The PDK used here is ASAP7 with modified .lib files: the timing, capacitance and power values were changed, while the .lef, .gds and wire RC files are unchanged. All results below are for the modified .lib, and differ from what the original PDK gives.

<file path="src/rtl/para_reg_topmodule.sv">
// Registered W-bit adder: input register, Kogge-Stone carry network, output register.
// {c_out, sum} = a + b + c_in, two clock edges after the operands are sampled.
module para_reg_topmodule #(
  parameter int unsigned W = 16
) (
  input  logic         clk,
  input  logic         rst,
  input  logic [W-1:0] a,
  input  logic [W-1:0] b,
  input  logic         c_in,
  output logic [W-1:0] sum,
  output logic         c_out
);

  localparam int unsigned Lvls = $clog2(W);

  logic [W-1:0] a_q, b_q;
  logic         cin_q;

  always_ff @(posedge clk) begin
    if (rst) begin
      a_q   <= '0;
      b_q   <= '0;
      cin_q <= 1'b0;
    end else begin
      a_q   <= a;
      b_q   <= b;
      cin_q <= c_in;
    end
  end

  logic [W-1:0] g_bit, p_bit, g_base;

  assign g_bit  = a_q & b_q;
  assign p_bit  = a_q ^ b_q;
  // Carry-in folded into bit 0 so the prefix tree yields c_{i+1} directly.
  assign g_base = {g_bit[W-1:1], g_bit[0] | (p_bit[0] & cin_q)};

  for (genvar l = 0; l < int'(Lvls); l++) begin : g_lvl
    localparam int Dist = 2 ** l;
    logic [W-1:0] g_in, p_in, g_out, p_out;

    if (l == 0) begin : g_first
      assign g_in = g_base;
      assign p_in = p_bit;
    end else begin : g_next
      assign g_in = g_lvl[l-1].g_out;
      assign p_in = g_lvl[l-1].p_out;
    end

    for (genvar i = 0; i < int'(W); i++) begin : g_node
      if (i >= Dist) begin : g_op
        assign g_out[i] = g_in[i] | (p_in[i] & g_in[i-Dist]);
        assign p_out[i] = p_in[i] & p_in[i-Dist];
      end else begin : g_pass
        assign g_out[i] = g_in[i];
        assign p_out[i] = p_in[i];
      end
    end
  end

  logic [W:0]   carry;
  logic [W-1:0] sum_d;
  logic         cout_d;

  assign carry  = {g_lvl[Lvls-1].g_out, cin_q};
  assign sum_d  = p_bit ^ carry[W-1:0];
  assign cout_d = carry[W];

  always_ff @(posedge clk) begin
    if (rst) begin
      sum   <= '0;
      c_out <= 1'b0;
    end else begin
      sum   <= sum_d;
      c_out <= cout_d;
    end
  end

endmodule

</file>
<file path="config.mk">
export PLATFORM = asap7
export DESIGN_NAME = para_reg_topmodule
export DESIGN_NICKNAME = d
export VERILOG_FILES = /design/src/rtl/para_reg_topmodule.sv
export SDC_FILE = /design/constraint.sdc
export NUM_CORES = 1
export LEC_CHECK = 0
export BC_NLDM_LIB_FILES = /design/modified/asap7sc7p5t_AO_RVT_FF_nldm_211120.lib /design/modified/asap7sc7p5t_INVBUF_RVT_FF_nldm_220122.lib /design/modified/asap7sc7p5t_OA_RVT_FF_nldm_211120.lib /design/modified/asap7sc7p5t_SIMPLE_RVT_FF_nldm_211120.lib /design/modified/asap7sc7p5t_SEQ_RVT_FF_nldm_220123.lib
export BUFFER_PORTS_ARGS = -buffer_cell BUFx2_ASAP7_75t_R
export CORE_ASPECT_RATIO = 1.4
export CORE_MARGIN = 1.5
export CORE_UTILIZATION = 57
export CORNER = BC
export CTS_BUF_LIST = BUFx8_ASAP7_75t_R
export CTS_CLUSTER_DIAMETER = 5
export DETAILED_ROUTE_END_ITERATION = 8
export MAX_ROUTING_LAYER = M5
export PLACE_DENSITY = 0.79
export SETUP_SLACK_MARGIN = 20.0
export SLEW_MARGIN = 0
export SYNTH_ARGS = -nofsm -noshare
export SYNTH_HDL_FRONTEND = slang
export SYNTH_SLANG_ARGS = --single-unit
</file>
<file path="constraint.sdc">
# times in ps, capacitances in fF
create_clock -name clk -period 240 [get_ports clk]
set_input_delay 48 -clock clk [delete_from_list [all_inputs] [get_ports clk]]
set_output_delay 48 -clock clk [all_outputs]
set_load 3 [all_outputs]
</file>
<file path="asap7_excerpts/config.mk">
# Some lines of asap7/config.mk
# The design's config.mk overrides what is set with ?=.
export DONT_USE_CELLS          = *x1p*_ASAP7* *xp*_ASAP7*
export DONT_USE_CELLS          += SDF* ICG*
export PLACE_DENSITY ?= 0.60
export MIN_ROUTING_LAYER       ?= M2
export MIN_CLK_ROUTING_LAYER   ?= M4
export MAX_ROUTING_LAYER       ?= M7
</file>
<file path="asap7_excerpts/tech.lef">
# Some lines of asap7/lef/asap7_tech_1x_201209.lef
LAYER M1
  TYPE ROUTING ;
  DIRECTION VERTICAL ;
  PITCH 0.036 ;
  WIDTH 0.018 ;
END M1
LAYER M2
  TYPE ROUTING ;
  DIRECTION HORIZONTAL ;
  WIDTH 0.018 ;
  PITCH 0.045 0.036 ;
END M2
LAYER M3
  TYPE ROUTING ;
  DIRECTION VERTICAL ;
  PITCH 0.036 ;
  WIDTH 0.018 ;
END M3
LAYER M4
  TYPE ROUTING ;
  DIRECTION HORIZONTAL ;
  PITCH 0.048 ;
  WIDTH 0.024 ;
END M4
LAYER M5
  TYPE ROUTING ;
  DIRECTION VERTICAL ;
  PITCH 0.048 ;
  WIDTH 0.024 ;
END M5
LAYER M6
  TYPE ROUTING ;
  DIRECTION HORIZONTAL ;
  PITCH 0.064 ;
  WIDTH 0.032 ;
END M6
LAYER M7
  TYPE ROUTING ;
  DIRECTION VERTICAL ;
  PITCH 0.064 ;
  WIDTH 0.032 ;
  TYPE ROUTING ;
  DIRECTION VERTICAL ;
END M7
# Some lines of asap7/lef/asap7sc7p5t_28_R_1x_220121a.lef
SITE asap7sc7p5t
  CLASS CORE ;
  SIZE 0.054 BY 0.270 ;
END asap7sc7p5t
</file>
<file path="asap7_excerpts/setRC.tcl">
# Some lines of asap7/setRC.tcl
# Resistance in kohm and capacitance in fF, per um of wire. Final timing uses extracted values instead.
set_layer_rc -layer M2 -resistance 4.62311E-02 -capacitance 1.84542E-01
set_layer_rc -layer M3 -resistance 3.63251E-02 -capacitance 1.53955E-01
set_layer_rc -layer M4 -resistance 2.03083E-02 -capacitance 1.89434E-01
set_layer_rc -layer M5 -resistance 1.93005E-02 -capacitance 1.71593E-01
set_layer_rc -layer M6 -resistance 1.18619E-02 -capacitance 1.76146E-01
set_layer_rc -layer M7 -resistance 1.25311E-02 -capacitance 1.47030E-01
set_wire_rc -signal -resistance 3.23151E-02 -capacitance 1.73323E-01
set_wire_rc -clock -resistance 5.13971E-02 -capacitance 1.44549E-01
</file>
<file path="asap7_excerpts/modified/cells.lib">
/* modified .lib (not the original values) */
/* An excerpt, not the whole library; the values are the modified ones that the flow read. Cells:
   for some kinds of gate, the type with the most total area after synthesis of run 1. Some cells of
   the worst setup path after layout of run 1 are included. Some of that path's arcs have their
   delay table, with only the index points near the path's slews and loads. Of an arc's conditions,
   only those that set its delay on the path are kept. The other tables are samples, cut to their
   first index points. All files have the units and conditions of the first. Other cells, attributes
   and tables are omitted. */
/* /design/modified/asap7sc7p5t_AO_RVT_FF_nldm_211120.lib (modified) */
library (asap7sc7p5t_AO_RVT_FF_nldm_211120) {
  delay_model : table_lookup;
  capacitive_load_unit (1,ff);
  leakage_power_unit : "1pW";
  time_unit : "1ps";
  voltage_unit : "1V";
  nom_voltage : 0.77;
  lu_table_template (delay_template_7x7_x1) {
    variable_1 : input_net_transition;
    variable_2 : total_output_net_capacitance;
  }
  cell (AO21x1_ASAP7_75t_R) {
    area : 0.08748;
    leakage_power () {
      value : 57.4106;
    }
    pin (Y) {
      direction : output;
      function : "(A1 * A2) + (B)";
      timing () {
        related_pin : "A1";
        timing_sense : positive_unate;
        timing_type : combinational;
        cell_rise (delay_template_7x7_x1) {
          index_1 ("5, 10, 20");
          index_2 ("0.72, 1.44, 2.88");
          values ( \
            "7.99858, 9.47414, 12.1171", \
            "8.5681, 10.0461, 12.6855", \
            "9.51106, 11.0161, 13.6836" \
          );
        }
      }
    }
    pin (A1) {
      direction : input;
      capacitance : 0.663409;
      rise_capacitance : 0.663409;
      fall_capacitance : 0.654409;
    }
    pin (A2) {
      direction : input;
      capacitance : 0.678565;
      rise_capacitance : 0.678565;
      fall_capacitance : 0.678381;
    }
    pin (B) {
      direction : input;
      capacitance : 0.678875;
      rise_capacitance : 0.670695;
      fall_capacitance : 0.678875;
    }
  }
}
/* /design/modified/asap7sc7p5t_INVBUF_RVT_FF_nldm_220122.lib (modified) */
library (asap7sc7p5t_INVBUF_RVT_FF_nldm_211120) {
  lu_table_template (delay_template_7x7_x1) {
    variable_1 : input_net_transition;
    variable_2 : total_output_net_capacitance;
  }
  cell (BUFx2_ASAP7_75t_R) {
    area : 0.0729;
    leakage_power () {
      value : 59.1454;
    }
    pin (Y) {
      direction : output;
      function : "A";
      timing () {
        related_pin : "A";
        timing_sense : positive_unate;
        timing_type : combinational;
        cell_rise (delay_template_7x7_x1) {
          index_1 ("5, 10, 20");
          index_2 ("1.44, 2.88, 5.76");
          values ( \
            "9.62475, 11.3593, 14.4352", \
            "10.7812, 12.5114, 15.5891", \
            "12.8308, 14.5502, 17.62" \
          );
        }
      }
    }
    pin (A) {
      direction : input;
      capacitance : 0.721303;
      rise_capacitance : 0.721303;
      fall_capacitance : 0.720883;
    }
  }
  cell (INVx1_ASAP7_75t_R) {
    area : 0.04374;
    leakage_power () {
      value : 27.7238;
    }
    pin (Y) {
      direction : output;
      function : "!A";
      timing () {
        related_pin : "A";
        timing_sense : negative_unate;
        timing_type : combinational;
        cell_fall (delay_template_7x7_x1) {
          index_1 ("10, 20, 40");
          index_2 ("1.44, 2.88");
          values ( \
            "6.11127, 8.75467", \
            "7.82335, 11.0564", \
            "10.0229, 14.3946" \
          );
        }
      }
    }
    pin (A) {
      direction : input;
      capacitance : 0.711065;
      rise_capacitance : 0.711025;
      fall_capacitance : 0.711065;
    }
  }
}
/* /design/modified/asap7sc7p5t_OA_RVT_FF_nldm_211120.lib (modified) */
library (asap7sc7p5t_OA_RVT_FF_nldm_211120) {
  lu_table_template (delay_template_7x7_x1) {
    variable_1 : input_net_transition;
    variable_2 : total_output_net_capacitance;
  }
  cell (OA21x2_ASAP7_75t_R) {
    area : 0.10206;
    leakage_power () {
      value : 81.6912;
    }
    pin (Y) {
      direction : output;
      function : "(A1 * B) + (A2 * B)";
      timing () {
        related_pin : "A1";
        timing_sense : positive_unate;
        timing_type : combinational;
        cell_rise (delay_template_7x7_x1) {
          index_1 ("10, 20");
          index_2 ("2.88, 5.76");
          values ( \
            "18.6199, 22.7277", \
            "21.2526, 25.352" \
          );
        }
      }
    }
    pin (A1) {
      direction : input;
      capacitance : 0.803864;
      rise_capacitance : 0.793156;
      fall_capacitance : 0.803864;
    }
    pin (A2) {
      direction : input;
      capacitance : 0.843037;
      rise_capacitance : 0.843037;
      fall_capacitance : 0.842947;
    }
    pin (B) {
      direction : input;
      capacitance : 0.827217;
      rise_capacitance : 0.827217;
      fall_capacitance : 0.818028;
    }
  }
}
/* /design/modified/asap7sc7p5t_SIMPLE_RVT_FF_nldm_211120.lib (modified) */
library (asap7sc7p5t_SIMPLE_RVT_FF_nldm_250407) {
  lu_table_template (delay_template_7x7) {
    variable_1 : input_net_transition;
    variable_2 : total_output_net_capacitance;
  }
  power_lut_template (power_template_7x7) {
    variable_1 : input_transition_time;
    variable_2 : total_output_net_capacitance;
  }
  cell (AND2x2_ASAP7_75t_R) {
    area : 0.08748;
    cell_leakage_power : 53.9198;
    leakage_power () {
      value : 53.9198;
    }
    pin (Y) {
      direction : output;
      function : "(A * B)";
      internal_power () {
        related_pin : "B";
        rise_power (power_template_7x7) {
          index_1 ("5, 10");
          index_2 ("1.44, 2.88, 5.76");
          values ( \
            "0.65832, 0.680304, 0.701464", \
            "0.648366, 0.667582, 0.690882" \
          );
        }
      }
    }
    pin (A) {
      direction : input;
      capacitance : 0.52594;
      rise_capacitance : 0.52594;
      fall_capacitance : 0.515439;
    }
    pin (B) {
      direction : input;
      capacitance : 0.53662;
      rise_capacitance : 0.535809;
      fall_capacitance : 0.53662;
    }
  }
  cell (AND2x4_ASAP7_75t_R) {
    area : 0.1458;
    pin (Y) {
      direction : output;
      function : "(A * B)";
      timing () {
        related_pin : "B";
        timing_sense : positive_unate;
        timing_type : combinational;
        cell_rise (delay_template_7x7) {
          index_1 ("5, 10, 20, 40");
          index_2 ("2.88, 5.76, 11.52");
          values ( \
            "13.2062, 15.5525, 19.6092", \
            "14.5759, 16.9185, 20.9752", \
            "16.9994, 19.3558, 23.4112", \
            "20.1495, 22.5388, 26.6656" \
          );
        }
      }
    }
    pin (A) {
      direction : input;
      capacitance : 1.04931;
      rise_capacitance : 1.04931;
      fall_capacitance : 1.02828;
    }
    pin (B) {
      direction : input;
      capacitance : 1.01119;
      rise_capacitance : 1.00939;
      fall_capacitance : 1.01119;
    }
  }
  cell (FAx1_ASAP7_75t_R) {
    area : 0.20412;
    pin (CON) {
      direction : output;
      function : "(!A * !B) + (!A * !CI) + (!B * !CI)";
      timing () {
        related_pin : "CI";
        timing_sense : negative_unate;
        timing_type : combinational;
        when : "(!A * B)";
        cell_rise (delay_template_7x7) {
          index_1 ("5, 10, 20, 40");
          index_2 ("1.44, 2.88, 5.76");
          values ( \
            "13.5385, 19.444, 31.0935", \
            "14.6699, 20.6178, 32.3044", \
            "17.0599, 23.0141, 34.7433", \
            "21.6587, 27.967, 39.7017" \
          );
        }
      }
    }
    pin (SN) {
      direction : output;
      function : "(A * B * !CI) + (A * !B * CI) + (!A * B * CI) + (!A * !B * !CI)";
    }
    pin (A) {
      direction : input;
      capacitance : 2.04328;
      rise_capacitance : 2.04328;
      fall_capacitance : 2.0414;
    }
    pin (B) {
      direction : input;
      capacitance : 2.24198;
      rise_capacitance : 2.23871;
      fall_capacitance : 2.24198;
    }
    pin (CI) {
      direction : input;
      capacitance : 1.65129;
      rise_capacitance : 1.64904;
      fall_capacitance : 1.65129;
    }
  }
  cell (MAJx2_ASAP7_75t_R) {
    area : 0.13122;
    cell_leakage_power : 88.6966;
    leakage_power () {
      value : 88.6966;
    }
    pin (Y) {
      direction : output;
      function : "(A * B) + (A * C) + (B * C)";
      internal_power () {
        related_pin : "C";
        rise_power (power_template_7x7) {
          index_1 ("5, 10, 20");
          index_2 ("1.44, 2.88, 5.76");
          values ( \
            "0.676058, 0.693337, 0.716349", \
            "0.667062, 0.684653, 0.709575", \
            "0.657619, 0.672819, 0.694501" \
          );
        }
      }
    }
    pin (A) {
      direction : input;
      capacitance : 0.660089;
      rise_capacitance : 0.660089;
      fall_capacitance : 0.659783;
    }
    pin (B) {
      direction : input;
      capacitance : 1.2507;
      rise_capacitance : 1.23965;
      fall_capacitance : 1.2507;
    }
    pin (C) {
      direction : input;
      capacitance : 1.07706;
      rise_capacitance : 1.07451;
      fall_capacitance : 1.07706;
    }
  }
  cell (NAND2x1_ASAP7_75t_R) {
    area : 0.08748;
    cell_leakage_power : 60.6089;
    leakage_power () {
      value : 60.6089;
    }
    pin (Y) {
      direction : output;
      function : "(!A) + (!B)";
      timing () {
        related_pin : "A";
        timing_sense : negative_unate;
        timing_type : combinational;
        cell_rise (delay_template_7x7) {
          index_1 ("5, 10, 20");
          index_2 ("0.72, 1.44, 2.88");
          values ( \
            "8.60798, 10.8305, 15.1507", \
            "10.4273, 12.6631, 17.0127", \
            "13.6467, 16.3069, 20.828" \
          );
        }
      }
    }
    pin (A) {
      direction : input;
      capacitance : 1.06819;
      rise_capacitance : 1.06819;
      fall_capacitance : 1.03486;
    }
    pin (B) {
      direction : input;
      capacitance : 1.06974;
      rise_capacitance : 1.06815;
      fall_capacitance : 1.06974;
    }
  }
  cell (NOR2x1_ASAP7_75t_R) {
    area : 0.08748;
    cell_leakage_power : 20.6428;
    leakage_power () {
      value : 20.6428;
    }
    pin (Y) {
      direction : output;
      function : "(!A * !B)";
      timing () {
        related_pin : "A";
        timing_sense : negative_unate;
        timing_type : combinational;
        cell_rise (delay_template_7x7) {
          index_1 ("5, 10, 20");
          index_2 ("0.72, 1.44, 2.88");
          values ( \
            "6.24663, 7.9858, 11.3874", \
            "7.36866, 9.16334, 12.5819", \
            "8.8142, 10.9539, 14.7526" \
          );
        }
      }
    }
    pin (A) {
      direction : input;
      capacitance : 0.969602;
      rise_capacitance : 0.936948;
      fall_capacitance : 0.969602;
    }
    pin (B) {
      direction : input;
      capacitance : 0.982729;
      rise_capacitance : 0.982729;
      fall_capacitance : 0.980985;
    }
  }
  cell (OR2x2_ASAP7_75t_R) {
    area : 0.08748;
    cell_leakage_power : 61.9434;
    leakage_power () {
      value : 61.9434;
    }
    pin (Y) {
      direction : output;
      function : "(A) + (B)";
      timing () {
        related_pin : "A";
        timing_sense : positive_unate;
        timing_type : combinational;
        cell_rise (delay_template_7x7) {
          index_1 ("5, 10, 20");
          index_2 ("1.44, 2.88");
          values ( \
            "12.9982, 15.1415", \
            "14.4184, 16.5562", \
            "17.0952, 19.2329" \
          );
        }
      }
    }
    pin (A) {
      direction : input;
      capacitance : 0.528189;
      rise_capacitance : 0.51659;
      fall_capacitance : 0.528189;
    }
    pin (B) {
      direction : input;
      capacitance : 0.526279;
      rise_capacitance : 0.526279;
      fall_capacitance : 0.525753;
    }
  }
  cell (XNOR2x1_ASAP7_75t_R) {
    area : 0.17496;
    pin (Y) {
      direction : output;
      function : "(A * B) + (!A * !B)";
      timing () {
        related_pin : "B";
        timing_sense : positive_unate;
        timing_type : combinational;
        when : "A";
        cell_rise (delay_template_7x7) {
          index_1 ("10, 20");
          index_2 ("0.72, 1.44");
          values ( \
            "14.3326, 15.6878", \
            "15.9513, 17.3208" \
          );
        }
      }
    }
    pin (A) {
      direction : input;
      capacitance : 2.01746;
      rise_capacitance : 1.9639;
      fall_capacitance : 2.01746;
    }
    pin (B) {
      direction : input;
      capacitance : 2.03909;
      rise_capacitance : 2.02194;
      fall_capacitance : 2.03909;
    }
  }
  cell (XOR2x2_ASAP7_75t_R) {
    area : 0.16038;
    cell_leakage_power : 77.2828;
    leakage_power () {
      value : 77.2828;
    }
    pin (Y) {
      direction : output;
      function : "(A * !B) + (!A * B)";
    }
    pin (A) {
      direction : input;
      capacitance : 1.19499;
      rise_capacitance : 1.10246;
      fall_capacitance : 1.19499;
    }
    pin (B) {
      direction : input;
      capacitance : 1.29809;
      rise_capacitance : 1.29809;
      fall_capacitance : 1.29024;
    }
  }
}
/* /design/modified/asap7sc7p5t_SEQ_RVT_FF_nldm_220123.lib (modified) */
library (asap7sc7p5t_SEQ_RVT_FF_nldm_220123) {
  lu_table_template (delay_template_7x7) {
    variable_1 : input_net_transition;
    variable_2 : total_output_net_capacitance;
  }
  power_lut_template (passive_power_template_7x1) {
    variable_1 : input_transition_time;
  }
  cell (DFFHQNx1_ASAP7_75t_R) {
    area : 0.2916;
    leakage_power () {
      value : 72.335;
    }
    pin (QN) {
      direction : output;
      function : "IQN";
      timing () {
        related_pin : "CLK";
        timing_sense : non_unate;
        timing_type : rising_edge;
        cell_rise (delay_template_7x7) {
          index_1 ("10, 20");
          index_2 ("0.72, 1.44, 2.88");
          values ( \
            "32.8549, 35.9159, 40.9871", \
            "35.2393, 38.3392, 43.4038" \
          );
        }
      }
    }
    pin (CLK) {
      direction : input;
      capacitance : 0.52201;
      rise_capacitance : 0.517449;
      fall_capacitance : 0.52201;
      internal_power () {
        when : "(!D * !QN)";
        fall_power (passive_power_template_7x1) {
          index_1 ("5, 10, 20");
          values ( \
            "0.729938, 0.724046, 0.718802" \
          );
        }
      }
    }
    pin (D) {
      direction : input;
      capacitance : 0.62135;
      rise_capacitance : 0.62135;
      fall_capacitance : 0.619256;
    }
    ff (IQN,IQNN) {
      clocked_on : "CLK";
      next_state : "!D";
    }
  }
}
</file>
(results with the modified .lib)
# The excerpt's cells in the synthesized netlist of run 1
[synth_cell_usage]
columns = ["cell_type", "count", "total_area_um2"]
rows = [
  ["DFFHQNx1", 50, 14.580],
  ["AND2x2", 44, 3.849],
  ["MAJx2", 18, 2.362],
  ["XOR2x2", 13, 2.085],
  ["OA21x2", 11, 1.123],
  ["INVx1", 24, 1.050],
  ["OR2x2", 12, 1.050],
  ["XNOR2x1", 4, 0.700],
  ["NAND2x1", 7, 0.612],
  ["FAx1", 2, 0.408],
  ["BUFx2", 5, 0.364],
  ["AND2x4", 2, 0.292],
  ["NOR2x1", 3, 0.262],
  ["AO21x1", 2, 0.175],
  ["types not in the excerpt (13)", 34, 4.432],
  ["total", 231, 33.344],
]

# Worst setup path after layout of run 1, arc by arc
# Extracted parasitics: loads include the wires, and delays are computed at the effective capacitance, not at the whole load.
[layout_path_start]
path_kind = "register -> register"
launch_clock_arrival_ps = 28.0
[layout_arcs]
columns = ["cell_type", "pins", "edges", "input_wire_delay_ps", "input_slew_ps", "fanout", "load_cap_fF", "arc_delay_ps", "t_out_ps"]
rows = [
  ["DFFHQNx1", "CLK -> QN", "rise -> rise", 0.0, 10.8, 1, 0.84, 33.5, 61.5],
  ["INVx1", "A -> Y", "rise -> fall", 0.1, 12.2, 1, 2.28, 8.0, 69.6],
  ["FAx1", "B -> CON", "fall -> rise", 0.1, 11.1, 2, 1.92, 17.9, 87.7],
  ["INVx1", "A -> Y", "rise -> fall", 0.1, 28.4, 1, 1.75, 9.5, 97.2],
  ["FAx1", "CI -> CON", "fall -> rise", 0.1, 12.0, 2, 2.54, 19.7, 117.0],
  ["MAJx2", "C -> Y", "rise -> rise", 0.1, 33.9, 1, 1.38, 17.2, 134.3],
  ["MAJx2", "C -> Y", "rise -> rise", 0.1, 7.2, 4, 3.74, 16.7, 151.1],
  ["OA211x2", "A1 -> Y", "rise -> rise", 0.3, 12.9, 3, 3.32, 23.5, 174.9],
  ["OA21x2", "A1 -> Y", "rise -> rise", 0.3, 15.0, 2, 3.70, 21.0, 196.2],
  ["XNOR2x1", "B -> Y", "rise -> rise", 0.3, 14.7, 1, 1.06, 15.7, 212.2],
  ["AND2x4", "B -> Y", "rise -> rise", 0.1, 13.7, 1, 0.65, 13.6, 225.9],
]
[layout_path_end]
t_arrival_ps = 225.9
required_ps = 260.0
path_slack_ps = 34.0

(results with the modified .lib)
==> impl_summary.md, run 1 <==
Drt
The routed layout has 1866 vias. After detailed routing, the average wire length per cell comes to 1.27 um. Dividing the detail-routed via count by the number of cells gives 5.29. The number of iterations in the first detailed-routing pass is 2. After the first detailed-routing iteration, the DRC count stood at 23. In the routed design, unresolved DRC markers number 0. Summed over all layers, the routed wires come to 447 um.

The remaining antenna violation count after routing is 0.

Placement
Before CTS, the worst setup slack after placement is 31.5 ps. The detailed placement HPWL is roughly 400 um. Port buffering added 51 buffers. The placement-stage cell area is 38.8 sq um. The routability congestion estimate from global placement is between 0.5 and 0.6.

CTS
Clock tree synthesis inserted a total of 5 buffers. The number of resized instances in the post-cts repair step is 0. The H-tree generated during clock tree synthesis spans 2 levels.

No sink is reached through more buffers than the 2 on the longest clock path. The post-CTS setup-driven buffer insertion count is 0. The clock latency of the later-clocked register in the worst-skew pair is ~28 ps. The cell chosen for the clock root is BUFx8_ASAP7_75t_R. The number of clock sinks seen by CTS is 50. Hold repair after CTS inserted 0 buffers. The CTS clock-pin slew for the worst setup and hold paths is 11 ps. TritonCTS built the clock tree.

Logic synthesis
The synthesized area is 33.3 sq um. The number of warnings reported in the yosys synthesis log is 1. The net count after synthesis is 268. Of the synthesized area, sequential elements account for between 40 and 50%. The synthesized netlist cell count is 231.

Averaged over all synthesized cells, the footprint is 0.144 sq um. The distinct cell type count after synthesis is 27. The register bit total from synthesis is 50.

Setup path
The largest fanout on the critical path is 4. For the worst setup path, the data required time is 260 ps. The beginning of the critical path is b_q[0].

The critical setup path kind is flop to flop. The origin of the critical flop-to-flop path is b_q[0]. The worst setup path is launched from a flop. The endpoint class of the critical path is a flop.

In this run the register-to-register setup slack is 34 ps. For the worst setup path, the data arrival time is 226 ps.

Power and ir drop
The power dissipated by switching net loads is between 0.15 and 0.2 mW. The worst-case IR drop observed on VDD is 3510 uV. Dividing total power by cell area gives a power density of 17300 nW/um^2. The proportion of total power due to net switching is a little over a quarter. The relative contribution of combinational cells to total power is 21.0%. The internal power is just over 0.5 mW. Of the total power, registers draw 50.8%.

The clock group share of total power is 28.2%. For this design the static power due to leakage is 15.9 nW.

Floorplanning
Measured along the x axis, the die boundary spans 9.46 um. The floorplan core area is 57.3 sq um. The height of the chip is 12.1 um.

The die covers 114 sq um. The top-level I/O count is 52. The starting density of the core is 58.2%. The standard-cell row count is 33.

Finish
The number of antenna diodes in the final layout is 0. The filler cell count is 297. Of the cells placed in the final design, the portion with a size suffix greater than 1 is 61.3%. Leaving out fill and tap cells, the most frequent cells in the layout are BUFx2_ASAP7_75t_R, DFFHQNx1_ASAP7_75t_R, AND2x2_ASAP7_75t_R.

The area growth from synthesis to layout is 19.9%. The final design utilization is between 60% and 70%. The final design instance area without fill is approximately 40 sq um. The net count reported at finish is around 320.

The most common cell after layout, fill and taps aside is BUFx2_ASAP7_75t_R.

Global route
The first global-routing pass estimated approximately 760 um of wire. The remaining global-route overflow is 0. The number of global-route vias before repair was between 2k and 2.5k. The pin count of the biggest net entering global routing is 26.

The global-route usage over all layers is 6.75%.

Timing
The final hold slack is 28.0 ps. Setup repair after global routing left no endpoint under its margin. Derived from the worst setup path, the maximum achievable clock frequency is 4860 MHz. For the pin with the worst max-slew slack, the measured transition is 47.1 ps. In this run the tightest slew margin relative to its limit is 85.3%. The final period demand of the worst path is 206 ps. The post-route clock skew is 1.76 ps. The final worst setup slack is roughly 34 ps. Setup violations remaining at the end of the flow were counted as 0. The number of hold-slack violations in the final timing report is 0. The number of pins exceeding their max-slew limit in the final report is 0. The aggregate negative setup slack is 0 ps. Of the available clock period, the critical path in the final layout requires 85.8%.

Min path
The class of the tightest hold or removal check is input port to flop. The startpoint of the most critical hold path is a[15].

Outcome
The run finished with clean final reports.

Run
Across the run, the number of max-cap violations was 0.
[logic make-up (layout without fill, tap and decap cells)]
| kind of cell | after synthesis | count (layout) | synth area share (%) |
|---|---|---|---|
| adder cells (fa/ha/maj) | 20 | 20 | 8.31 |
| AND/OR/NAND/NOR | 82 | 82 | 22.3 |
| XOR/XNOR | 27 | 27 | 13.2 |
| buffers and inverters | 29 | 85 | 4.24 |
| AO/OA/AOI/OAI | 23 | 23 | 8.22 |
| flip-flops | 50 | 50 | 43.7 |
[synthesized netlist by cell type, drive strengths merged]
cell type / instances / area [sq um]
DFFHQN: 50 / 14.6
FA: 2 / 0.408
OA211: 3 / 0.350
AND3: 2 / 0.175
OA221: 1 / 0.233
OR4: 4 / 0.408
NAND3: 1 / 0.160
OR2: 12 / 1.05
OAI22: 1 / 0.146
MAJ: 18 / 2.36
INV: 24 / 1.05
NOR2: 3 / 0.262
AND5: 1 / 0.117
NAND2: 7 / 0.612
AO21: 2 / 0.175
AOI21: 1 / 0.117
XOR2: 13 / 2.08
OA21: 11 / 1.12
OA22: 1 / 0.146
AND2: 46 / 4.14
OA31: 1 / 0.219
OAI21: 2 / 0.233
BUF: 5 / 0.365
OR3: 6 / 0.525
XNOR2: 14 / 2.30
[layer usage]
| metal | up-vias | wire, um | track usage [%] |
|---|---|---|---|
| M7 | - | 0 | - |
| M6 | 0 | 0 | - |
| M5 | 0 | 40 | 3.37 |
| M4 | 27 | 23 | 1.70 |
| M3 | 70 | 213 | 10.6 |
| M2 | 938 | 169 | 9.63 |
| M1 | 831 | - | - |
[critical path, stage by stage, from the launching register on]
cell	delay [ps]
DFFHQNx1_ASAP7_75t_R	34
INVx1_ASAP7_75t_R	8
FAx1_ASAP7_75t_R	18
INVx1_ASAP7_75t_R	9
FAx1_ASAP7_75t_R	20
MAJx2_ASAP7_75t_R	17
MAJx2_ASAP7_75t_R	17
OA211x2_ASAP7_75t_R	23
OA21x2_ASAP7_75t_R	21
XNOR2x1_ASAP7_75t_R	16
AND2x4_ASAP7_75t_R	14
[stage by stage]
stage	std cells	power, mW
after CTS	353	0.698
after floorplan	231	0.480
after global routing	353	0.712
after global placement	345	0.506
after detailed placement	345	0.507
final	353	0.693
[power by group through the flow]
stage / combinational [mW] / sequential (mW) / clock [mW]
6_report: 0.146 / 0.352 / 0.195
5_1_grt: 0.152 / 0.353 / 0.207
4_1_cts: 0.147 / 0.352 / 0.199
3_5_place_dp: 0.147 / 0.360 / 0
3_3_place_gp: 0.146 / 0.360 / 0
2_1_floorplan: 0.121 / 0.359 / 0
[path summary, 6_finish.rpt]
check,cells after the start,end
worst min register to register,3,sum[0]
worst max-delay path,10,sum[12]
worst min-delay path,2,a_q[15]
worst max register to register,10,sum[12]
[registers in the layout (all words and copies together), names as in the netlist]
signal	flops
c_out	1
cin_q	1
b_q	16
a_q	16
sum	16
[final cells by class]
type                    count  area [sq um]  area share [%]
well taps                  66          1.92            4.81
multi-input cells         152          17.4            43.4
clock inverters             2         0.146           0.365
inverters                  24          1.05            2.62
flip-flops and latches     50          14.6            36.5
clock buffers               6          1.05            2.62
repair buffers             53          3.89            9.73
No activity file was read; power rests on OpenSTA's default activity.
==> inputs of run 2 (changes only) <==
Settings changed: CELL_PAD_IN_SITES_DETAIL_PLACEMENT from default to 1, CELL_PAD_IN_SITES_GLOBAL_PLACEMENT from default to 1, CORE_UTILIZATION 57 to 45, PLACE_DENSITY 0.79 to 0.78.
(results with the modified .lib)
==> run 2 against run 1 <==
Wire length increased by 7.2%; clock power rose by 8%; critical path depth did not move; total power rose by 2.2%; setup slack better by 1.3 ps; flip-flop and latch count stayed put; combinational power about the same; first-iteration DRC count down 61%; utilization is 14 points lower; count of clock-buffer cells in the layout grew 1; critical endpoint unchanged; largest cell class unchanged.
==> impl_summary.md, run 2 (synthesized netlist as in run 1, its figures left out) <==
Setup path
The beginning of the critical path is b_q[0] (unchanged). Crit-path cells: INVx1, FAx1, INVx1, FAx1, MAJx2, MAJx2, OA211x2, OA21x2, XNOR2x1, AND2x4 (unchanged). The largest fanout on the critical path is 4 (unchanged).

The origin of the critical flop-to-flop path is b_q[0] (unchanged). The standard cell with the maximum stage delay on the critical path is DFFHQNx1_ASAP7_75t_R (unchanged). The minimum setup slack among reg-to-reg paths is 35 ps (was 34 ps). The category of the worst setup path launch point is a flop (unchanged). The number of buffer and inverter instances along the worst setup path was 2 (unchanged).

The critical setup path kind is flop to flop (unchanged). The required time reported for the critical path endpoint was 261 ps (was 260 ps). The largest delay contributor family on the critical path was adder cells (unchanged). The stage delay of the slowest cell on the critical path is 33 ps (was 34 ps). The endpoint class of the critical path was a flop (unchanged). The arrival time at the worst endpoint is 225 ps (was 226 ps).

Timing
The max-slew headroom at the worst pin is 81.1% (was 85.3%). The final number of setup-violating endpoints was 0 (unchanged). The aggregate negative setup slack is 0 ps (unchanged). The final period demand of the worst path is 205 ps (was 206 ps). The number of hold-slack violations in the final timing report is 0 (unchanged). The peak clock frequency supported by timing is 4890 MHz (was 4860 MHz).

Setup repair after global routing missed its margin: false (unchanged). The number of pins exceeding their max-slew limit in the final report is 0 (unchanged). The actual slew at the worst max-slew pin is 60.4 ps (was 47.1 ps). The final worst setup slack is 35.3 ps (was 34.0 ps).

The post-route clock skew was 1.99 ps (was 1.76 ps). The final period utilization is 85.3% (was 85.8%).

Finish
The antenna diode count is 0 (unchanged). The share of final-layout standard cells stronger than drive strength 1 was 61.5% (was 61.3%). Top flop regs: a_q x16, b_q x16, sum x16 (unchanged). The most common cell after layout, fill and taps aside is BUFx2_ASAP7_75t_R (unchanged). Most frequent cells in the layout: BUFx2_ASAP7_75t_R, DFFHQNx1_ASAP7_75t_R, AND2x2_ASAP7_75t_R (unchanged).

The layout-stage area growth over the synthesis result is 20.8% (was 19.9%). The net count reported at finish came to 322 (was 323). The number of standard cells in the layout, taps in and fillers out came to 360 (was 353).

Drt
The average vias per placed instance came to 5.23 (was 5.29). The number of iterations in the first detailed-routing pass is 2 (unchanged). The remaining antenna violation count after routing is 0 (unchanged). The DRC violation count after routing is 0 (unchanged). The count of routing violations after the opening detailed-route iteration is 9 (was 23). The detailed-route wire length was 479 um (was 447 um).

The number of vias after detailed routing is 1884 (was 1866). The routed length per placed instance is 1.33 um (was 1.27 um).

CTS
The maximum number of buffers from clock root to sink is 2 (unchanged). The CTS clock-pin slew for the worst setup and hold paths was 12 ps (was 11 ps). The clock tree from TritonCTS is built (unchanged). The number of clock sinks seen by CTS is 50 (unchanged). The post-CTS setup-driven buffer insertion count was 0 (unchanged). The deepest level of the CTS H-tree came to 2 (unchanged). The cell chosen for the clock root is BUFx8_ASAP7_75t_R (unchanged).

The number of resized instances in the post-cts repair step is 0 (unchanged). The total of hold buffers inserted after clock tree synthesis is 0 (unchanged). The clock latency of the later-clocked register in the worst-skew pair is 29 ps (was 28 ps). The total CTS buffers is 5 (unchanged).

Placement
The routability congestion estimate from global placement was 0.529 (was 0.515). The detailed placement HPWL is 417 um (was 391 um). The post-placement cell count came to 352 (was 345). The worst setup slack before clock tree synthesis was 31.4 ps (was 31.5 ps). The number of buffer cells added on primary ports is 51 (unchanged).

Floorplanning
The floorplan core area is 72.3 sq um (was 57.3 sq um). The starting density of the core is 46.1% (was 58.2%). The height of the chip is 13.2 um (was 12.1 um). The width of the die is 10.3 um (was 9.46 um). The full die area is 135 sq um (was 114 sq um). The standard-cell row count came to 37 (was 33). The top-level I/O count came to 52 (unchanged).

Power and ir drop
The worst-case vdd ir drop was 3940 uV (was 3510 uV). The total design power is 0.709 mW (was 0.693 mW). The power per cell area is 17600 nW/um^2 (was 17300 nW/um^2). The cell leakage power was 15.9 nW (about the same).

Global route
The number of global-route vias before repair is 1963 (was 2005). The remaining global-route overflow is 0 (unchanged). The global-route usage over all layers was 6.16% (was 6.75%). The pin count of the biggest net entering global routing is 49 (was 26). The wire length of the first global-routing pass is 828 um (was 762 um).

Min path
The startpoint of the most critical hold path is a[2] (was a[15]). The class of the tightest hold or removal check is input port to flop (unchanged).

Run
The max-capacitance violation count is 0 (unchanged).

Outcome
Outcome: complete, no violations (unchanged).
## run 2: cell types whose count changed in the layout (fill, tap and decap cells not counted)
cell               previous run  this run
BUFx8_ASAP7_75t_R             6         7
BUFx3_ASAP7_75t_R             2         1
INVx1_ASAP7_75t_R            25        24
## run 2: worst register-to-register path, stage delays in order (launching register included)
cell,delay [ps]
DFFHQNx1_ASAP7_75t_R,33
INVx1_ASAP7_75t_R,8
FAx1_ASAP7_75t_R,18
INVx1_ASAP7_75t_R,10
FAx1_ASAP7_75t_R,19
MAJx2_ASAP7_75t_R,17
MAJx2_ASAP7_75t_R,17
OA211x2_ASAP7_75t_R,23
OA21x2_ASAP7_75t_R,21
XNOR2x1_ASAP7_75t_R,16
AND2x4_ASAP7_75t_R,14
## run 2: final timing paths
check	end	cells after the start
max	sum[12]	10
min reg2reg	sum[0]	3
min	a_q[2]	2
max reg2reg	sum[12]	10
## run 2: cell type report
cell class,instances,area [sq um]
Fill cell,496,32.0
Multi-Input combinational cell,152,17.4
Sequential cell,50,14.6
Timing Repair Buffer,52,3.81
Tap cell,74,2.16
Clock buffer,7,1.22
Inverter,24,1.05
Clock inverter,1,0.102
## run 2: metal layers
metal	routed length (um)	track usage [%]	vias to the layer above
M6	0	-	0
M7	0	-	-
M2	176	8.24	954
M3	233	9.51	63
M4	25	1.95	36
M1	-	-	831
M5	43	3.58	0
## run 2: through the flow
step | cell area (sq um) | util (%) | hold WS (ps)
floorplan | 33.3 | - | 43.4
global placement | 38.9 | 53.9 | 45.6
detailed placement | 38.9 | 53.9 | 46.6
CTS | 40.3 | 55.7 | 27.3
global route | 40.3 | 55.7 | 27.3
finish | 40.3 | 55.7 | 27.4
## run 2: power by group
part / internal (mW) / leakage [nW] / total, mW / switching (mW)
combinational: 0.0846 / 11.3 / 0.145 / 0.0607
clock: 0.103 / 0.794 / 0.211 / 0.108
sequential: 0.336 / 3.84 / 0.352 / 0.0159
total: 0.524 / 15.9 / 0.709 / 0.185
==> inputs of run 3 (changes only) <==
Settings changed: ABC_AREA from default to 1, CORE_UTILIZATION 45 to 46, PLACE_DENSITY 0.78 to 0.8, SKIP_LAST_GASP from default to 1.
(results with the modified .lib)
==> run 3 against run 2 <==
Synthesized cell count is 37% higher; sequential share of layout area fell by 5.2 points; critical path type unchanged; combinational power up 12%; worst hold slack better by 0.55 ps; area after synthesis rose by 21%.
==> impl_summary.md, run 3 <==
Finish
The net count reported at finish is 406 (was 322). The filler cell count is 626 (was 496). The layout-stage area growth over the synthesis result was 16.8% (was 20.8%).

The final design instance area without fill was 47.1 sq um (was 40.3 sq um). The final design utilization is 55.3% (was 55.7%). Most frequent cells in the layout: INVx1_ASAP7_75t_R, BUFx2_ASAP7_75t_R, DFFHQNx1_ASAP7_75t_R (was BUFx2_ASAP7_75t_R, DFFHQNx1_ASAP7_75t_R, AND2x2_ASAP7_75t_R). The share of final-layout standard cells stronger than drive strength 1 is 39.5% (was 61.5%). The antenna diode count is 0 (unchanged). The most common cell after layout, fill and taps aside is INVx1_ASAP7_75t_R (was BUFx2_ASAP7_75t_R). Top flop regs: a_q x16, b_q x16, sum x16 (unchanged).

Setup path
The stage delay of the slowest cell on the critical path is 33 ps (about the same). The standard cell with the maximum stage delay on the critical path was DFFHQNx1_ASAP7_75t_R (unchanged). The required time reported for the critical path endpoint is 260 ps (was 261 ps). Crit-path cells: INVx1, FAx1, INVx1, FAx1, INVx1, AO211x2, AND2x2, AOI21x1, NOR2x1, NOR3x2 (was INVx1, FAx1, INVx1, FAx1, MAJx2, MAJx2, OA211x2, OA21x2, XNOR2x1, AND2x4). The endpoint class of the critical path is a flop (unchanged). The arrival time at the worst endpoint is 192 ps (was 225 ps). The largest fanout on the critical path was 3 (was 4). The most common cell type on the critical path is INVx1_ASAP7_75t_R.

The critical setup path kind is flop to flop (unchanged). The category of the worst setup path launch point is a flop (unchanged).

Timing
The final hold slack was 28.0 ps (was 27.4 ps). The post-route clock skew came to 1.41 ps (was 1.99 ps). The number of pins exceeding their max-slew limit in the final report is 0 (unchanged).

The final period demand of the worst path came to 172 ps (was 205 ps). Setup repair after global routing missed its margin: false (unchanged). The peak clock frequency supported by timing was 5830 MHz (was 4890 MHz).

The final number of setup-violating endpoints is 0 (unchanged). The aggregate negative setup slack is 0 ps (unchanged). The actual slew at the worst max-slew pin is 81.7 ps (was 60.4 ps). The final period utilization is 71.5% (was 85.3%). The number of hold-slack violations in the final timing report was 0 (unchanged). The max-slew headroom at the worst pin is 74.5% (was 81.1%).

CTS
The post-CTS setup-driven buffer insertion count is 0 (unchanged). The cell chosen for the clock root is BUFx8_ASAP7_75t_R (unchanged). The total CTS buffers is 5 (unchanged). The CTS clock-pin slew for the worst setup and hold paths is 11 ps (was 12 ps).

The total of hold buffers inserted after clock tree synthesis is 0 (unchanged). The clock latency of the later-clocked register in the worst-skew pair is 28 ps (was 29 ps). The deepest level of the CTS H-tree came to 2 (unchanged).

The maximum number of buffers from clock root to sink is 2 (unchanged). The clock tree from TritonCTS was built (unchanged). The number of resized instances in the post-cts repair step was 0 (unchanged). The number of clock sinks seen by CTS is 50 (unchanged).

Logic synthesis
Commonest cells post-synth: INVx1_ASAP7_75t_R, DFFHQNx1_ASAP7_75t_R, AOI21x1_ASAP7_75t_R, AND2x2_ASAP7_75t_R, NOR2x1_ASAP7_75t_R (was DFFHQNx1_ASAP7_75t_R, AND2x2_ASAP7_75t_R, INVx1_ASAP7_75t_R, MAJx2_ASAP7_75t_R, XOR2x2_ASAP7_75t_R). Dominant cells by area after synthesis: DFFHQNx1_ASAP7_75t_R, AOI21x1_ASAP7_75t_R, AND2x2_ASAP7_75t_R (was DFFHQNx1_ASAP7_75t_R, AND2x2_ASAP7_75t_R, MAJx2_ASAP7_75t_R). The distinct cell type count after synthesis was 27 (unchanged). The synthesized netlist cell count is 316 (was 231). The async set-reset flop share out of synthesis was 0% (unchanged). The proportion of netlist area held by the largest area contributor is 36.2% (was 43.7%). The synthesized area per cell was 0.128 sq um (was 0.144 sq um). The number of warnings reported in the yosys synthesis log is 1 (unchanged). The xor/xnor share of the synthesized area is 6.91% (was 13.2%).

The register bit total from synthesis came to 50 (unchanged). The largest family of logic cells by synthesized area is simple AND/OR/NAND/NOR gates (unchanged). The synthesized area is 40.3 sq um (was 33.3 sq um). The most frequently used cell type in the post-synthesis netlist was INVx1_ASAP7_75t_R (was DFFHQNx1_ASAP7_75t_R).

The compound-gate portion of the synthesized area is 18.1% (was 8.22%). The register area share after synthesis is 36.2% (was 43.7%). The largest area contributor in the synthesized netlist is DFFHQNx1_ASAP7_75t_R (unchanged). The net count after synthesis is 353 (was 268).

The simple-gate portion of the synthesized area came to 29.3% (was 22.3%). The arithmetic-cell share of the synthesized area counting full adders, half adders and majority gates was 1.01% (was 8.31%). The most used flip-flop cell after synthesis was DFFHQNx1_ASAP7_75t_R (unchanged).

Min path
The class of the tightest hold or removal check is input port to flop (unchanged).

Floorplanning
The width of the die is 10.9 um (was 10.3 um). The top-level I/O count is 52 (unchanged). The standard-cell row count is 40 (was 37). The height of the chip was 14.1 um (was 13.2 um). The starting density of the core is 47.3% (was 46.1%). The floorplan core area is 85.1 sq um (was 72.3 sq um).

The full die area is 154 sq um (was 135 sq um).

Run
The max-capacitance violation count is 0 (unchanged).

Global route
The wire length of the first global-routing pass was 1.05 mm (was 828 um). The pin count of the biggest net entering global routing is 36 (was 49). The global-route usage over all layers came to 6.91% (was 6.16%).

The number of global-route vias before repair is 2465 (was 1963). The remaining global-route overflow is 0 (unchanged).

Power and ir drop
The power per cell area is 14800 nW/um^2 (was 17600 nW/um^2). The worst-case vdd ir drop is 3610 uV (was 3940 uV). The total design power is 0.698 mW (was 0.709 mW).

The cell leakage power is 17.4 nW (was 15.9 nW).

Placement
The placement-stage cell area is 46.0 sq um (was 38.9 sq um). The routability congestion estimate from global placement is 0.564 (was 0.529). The number of buffer cells added on primary ports is 51 (unchanged).

The detailed placement HPWL is 545 um (was 417 um).

Drt
The count of routing violations after the opening detailed-route iteration came to 16 (was 9). The remaining antenna violation count after routing came to 0 (unchanged). The wire length on M4 came to 27 um (was 25 um).

The routed length per placed instance is 1.34 um (was 1.33 um). The number of iterations in the first detailed-routing pass was 2 (unchanged). The length of routed wiring on M2 is 222 um (was 176 um). The number of vias after detailed routing is 2264 (was 1884). The average vias per placed instance is 5.03 (was 5.23). The M3 wire length is 311 um (was 233 um).

The detailed-route wire length is 604 um (was 479 um). The DRC violation count after routing was 0 (unchanged).

Outcome
Outcome: complete, no violations (unchanged).
[run 3: changes by cell type after synthesis, sizes merged, moves of 12 or more]
cell and delta:
INV +44, NOR2 +40, AOI21 +39, NAND2 +21, MAJ -18, OR2 -12
[run 3: cell type report]
cell class	count	area [sq um]	share of cell area, %
Inverter	68	3.08	6.54
Timing Repair Buffer	51	3.72	7.90
Tap cell	80	2.33	4.96
Sequential cell	50	14.6	31.0
Multi-Input combinational cell	193	22.3	47.3
Clock buffer	5	0.875	1.86
Clock inverter	3	0.204	0.434
[run 3: per-layer routing]
layer / track usage, % / part of all wire (%) / vias up
M4: 1.64 / 4.5 / 31
M1: - / - / 1040
M6: - / 0 / 0
M2: 9.78 / 37 / 1128
M5: 3.13 / 7.1 / 0
M7: - / 0 / -
M3: 11.3 / 51 / 65
[run 3: power by group]
part | internal (mW) | switching [mW] | leakage, nW | total, mW
logic | 0.0691 | 0.0932 | 12.9 | 0.162
clock network | 0.0775 | 0.106 | 0.628 | 0.184
registers | 0.335 | 0.0162 | 3.84 | 0.351
[run 3: worst max-delay path: cells and delay by family, from the launching register on]
kind                       cells  cell delay, ps
AOI/OAI and AO/OA              2              22
adders and majority gates      2              39
buffers and inverters          3              29
DFF                            1              33
and+or+nand+nor                3              39
[run 3: cells by family (layout without fill, tap and decap cells)]
group	count (synthesis)	after routing
fa+ha+maj	2	2
simple gates	115	115
compound gates	59	59
buf+inv	73	127
xor+xnor	17	17
flops	50	50
[run 3: final timing paths]
kind         depth (start not counted)  endpoint  slack [ps]   start
max                                 10    sum[8]          68  b_q[0]
min                                  2   a_q[15]          28   a[15]
max reg2reg                         10    sum[8]          68  b_q[0]
min reg2reg                          3    sum[0]          47   cin_q
[run 3: metrics by stage]
step | instances | setup slack, ps
final | 450 | 68.3
after global routing | 450 | 58.6
after CTS | 450 | 65.9
after detailed placement | 442 | 64.8
after global placement | 442 | 68.8
after floorplan | 316 | 72.5
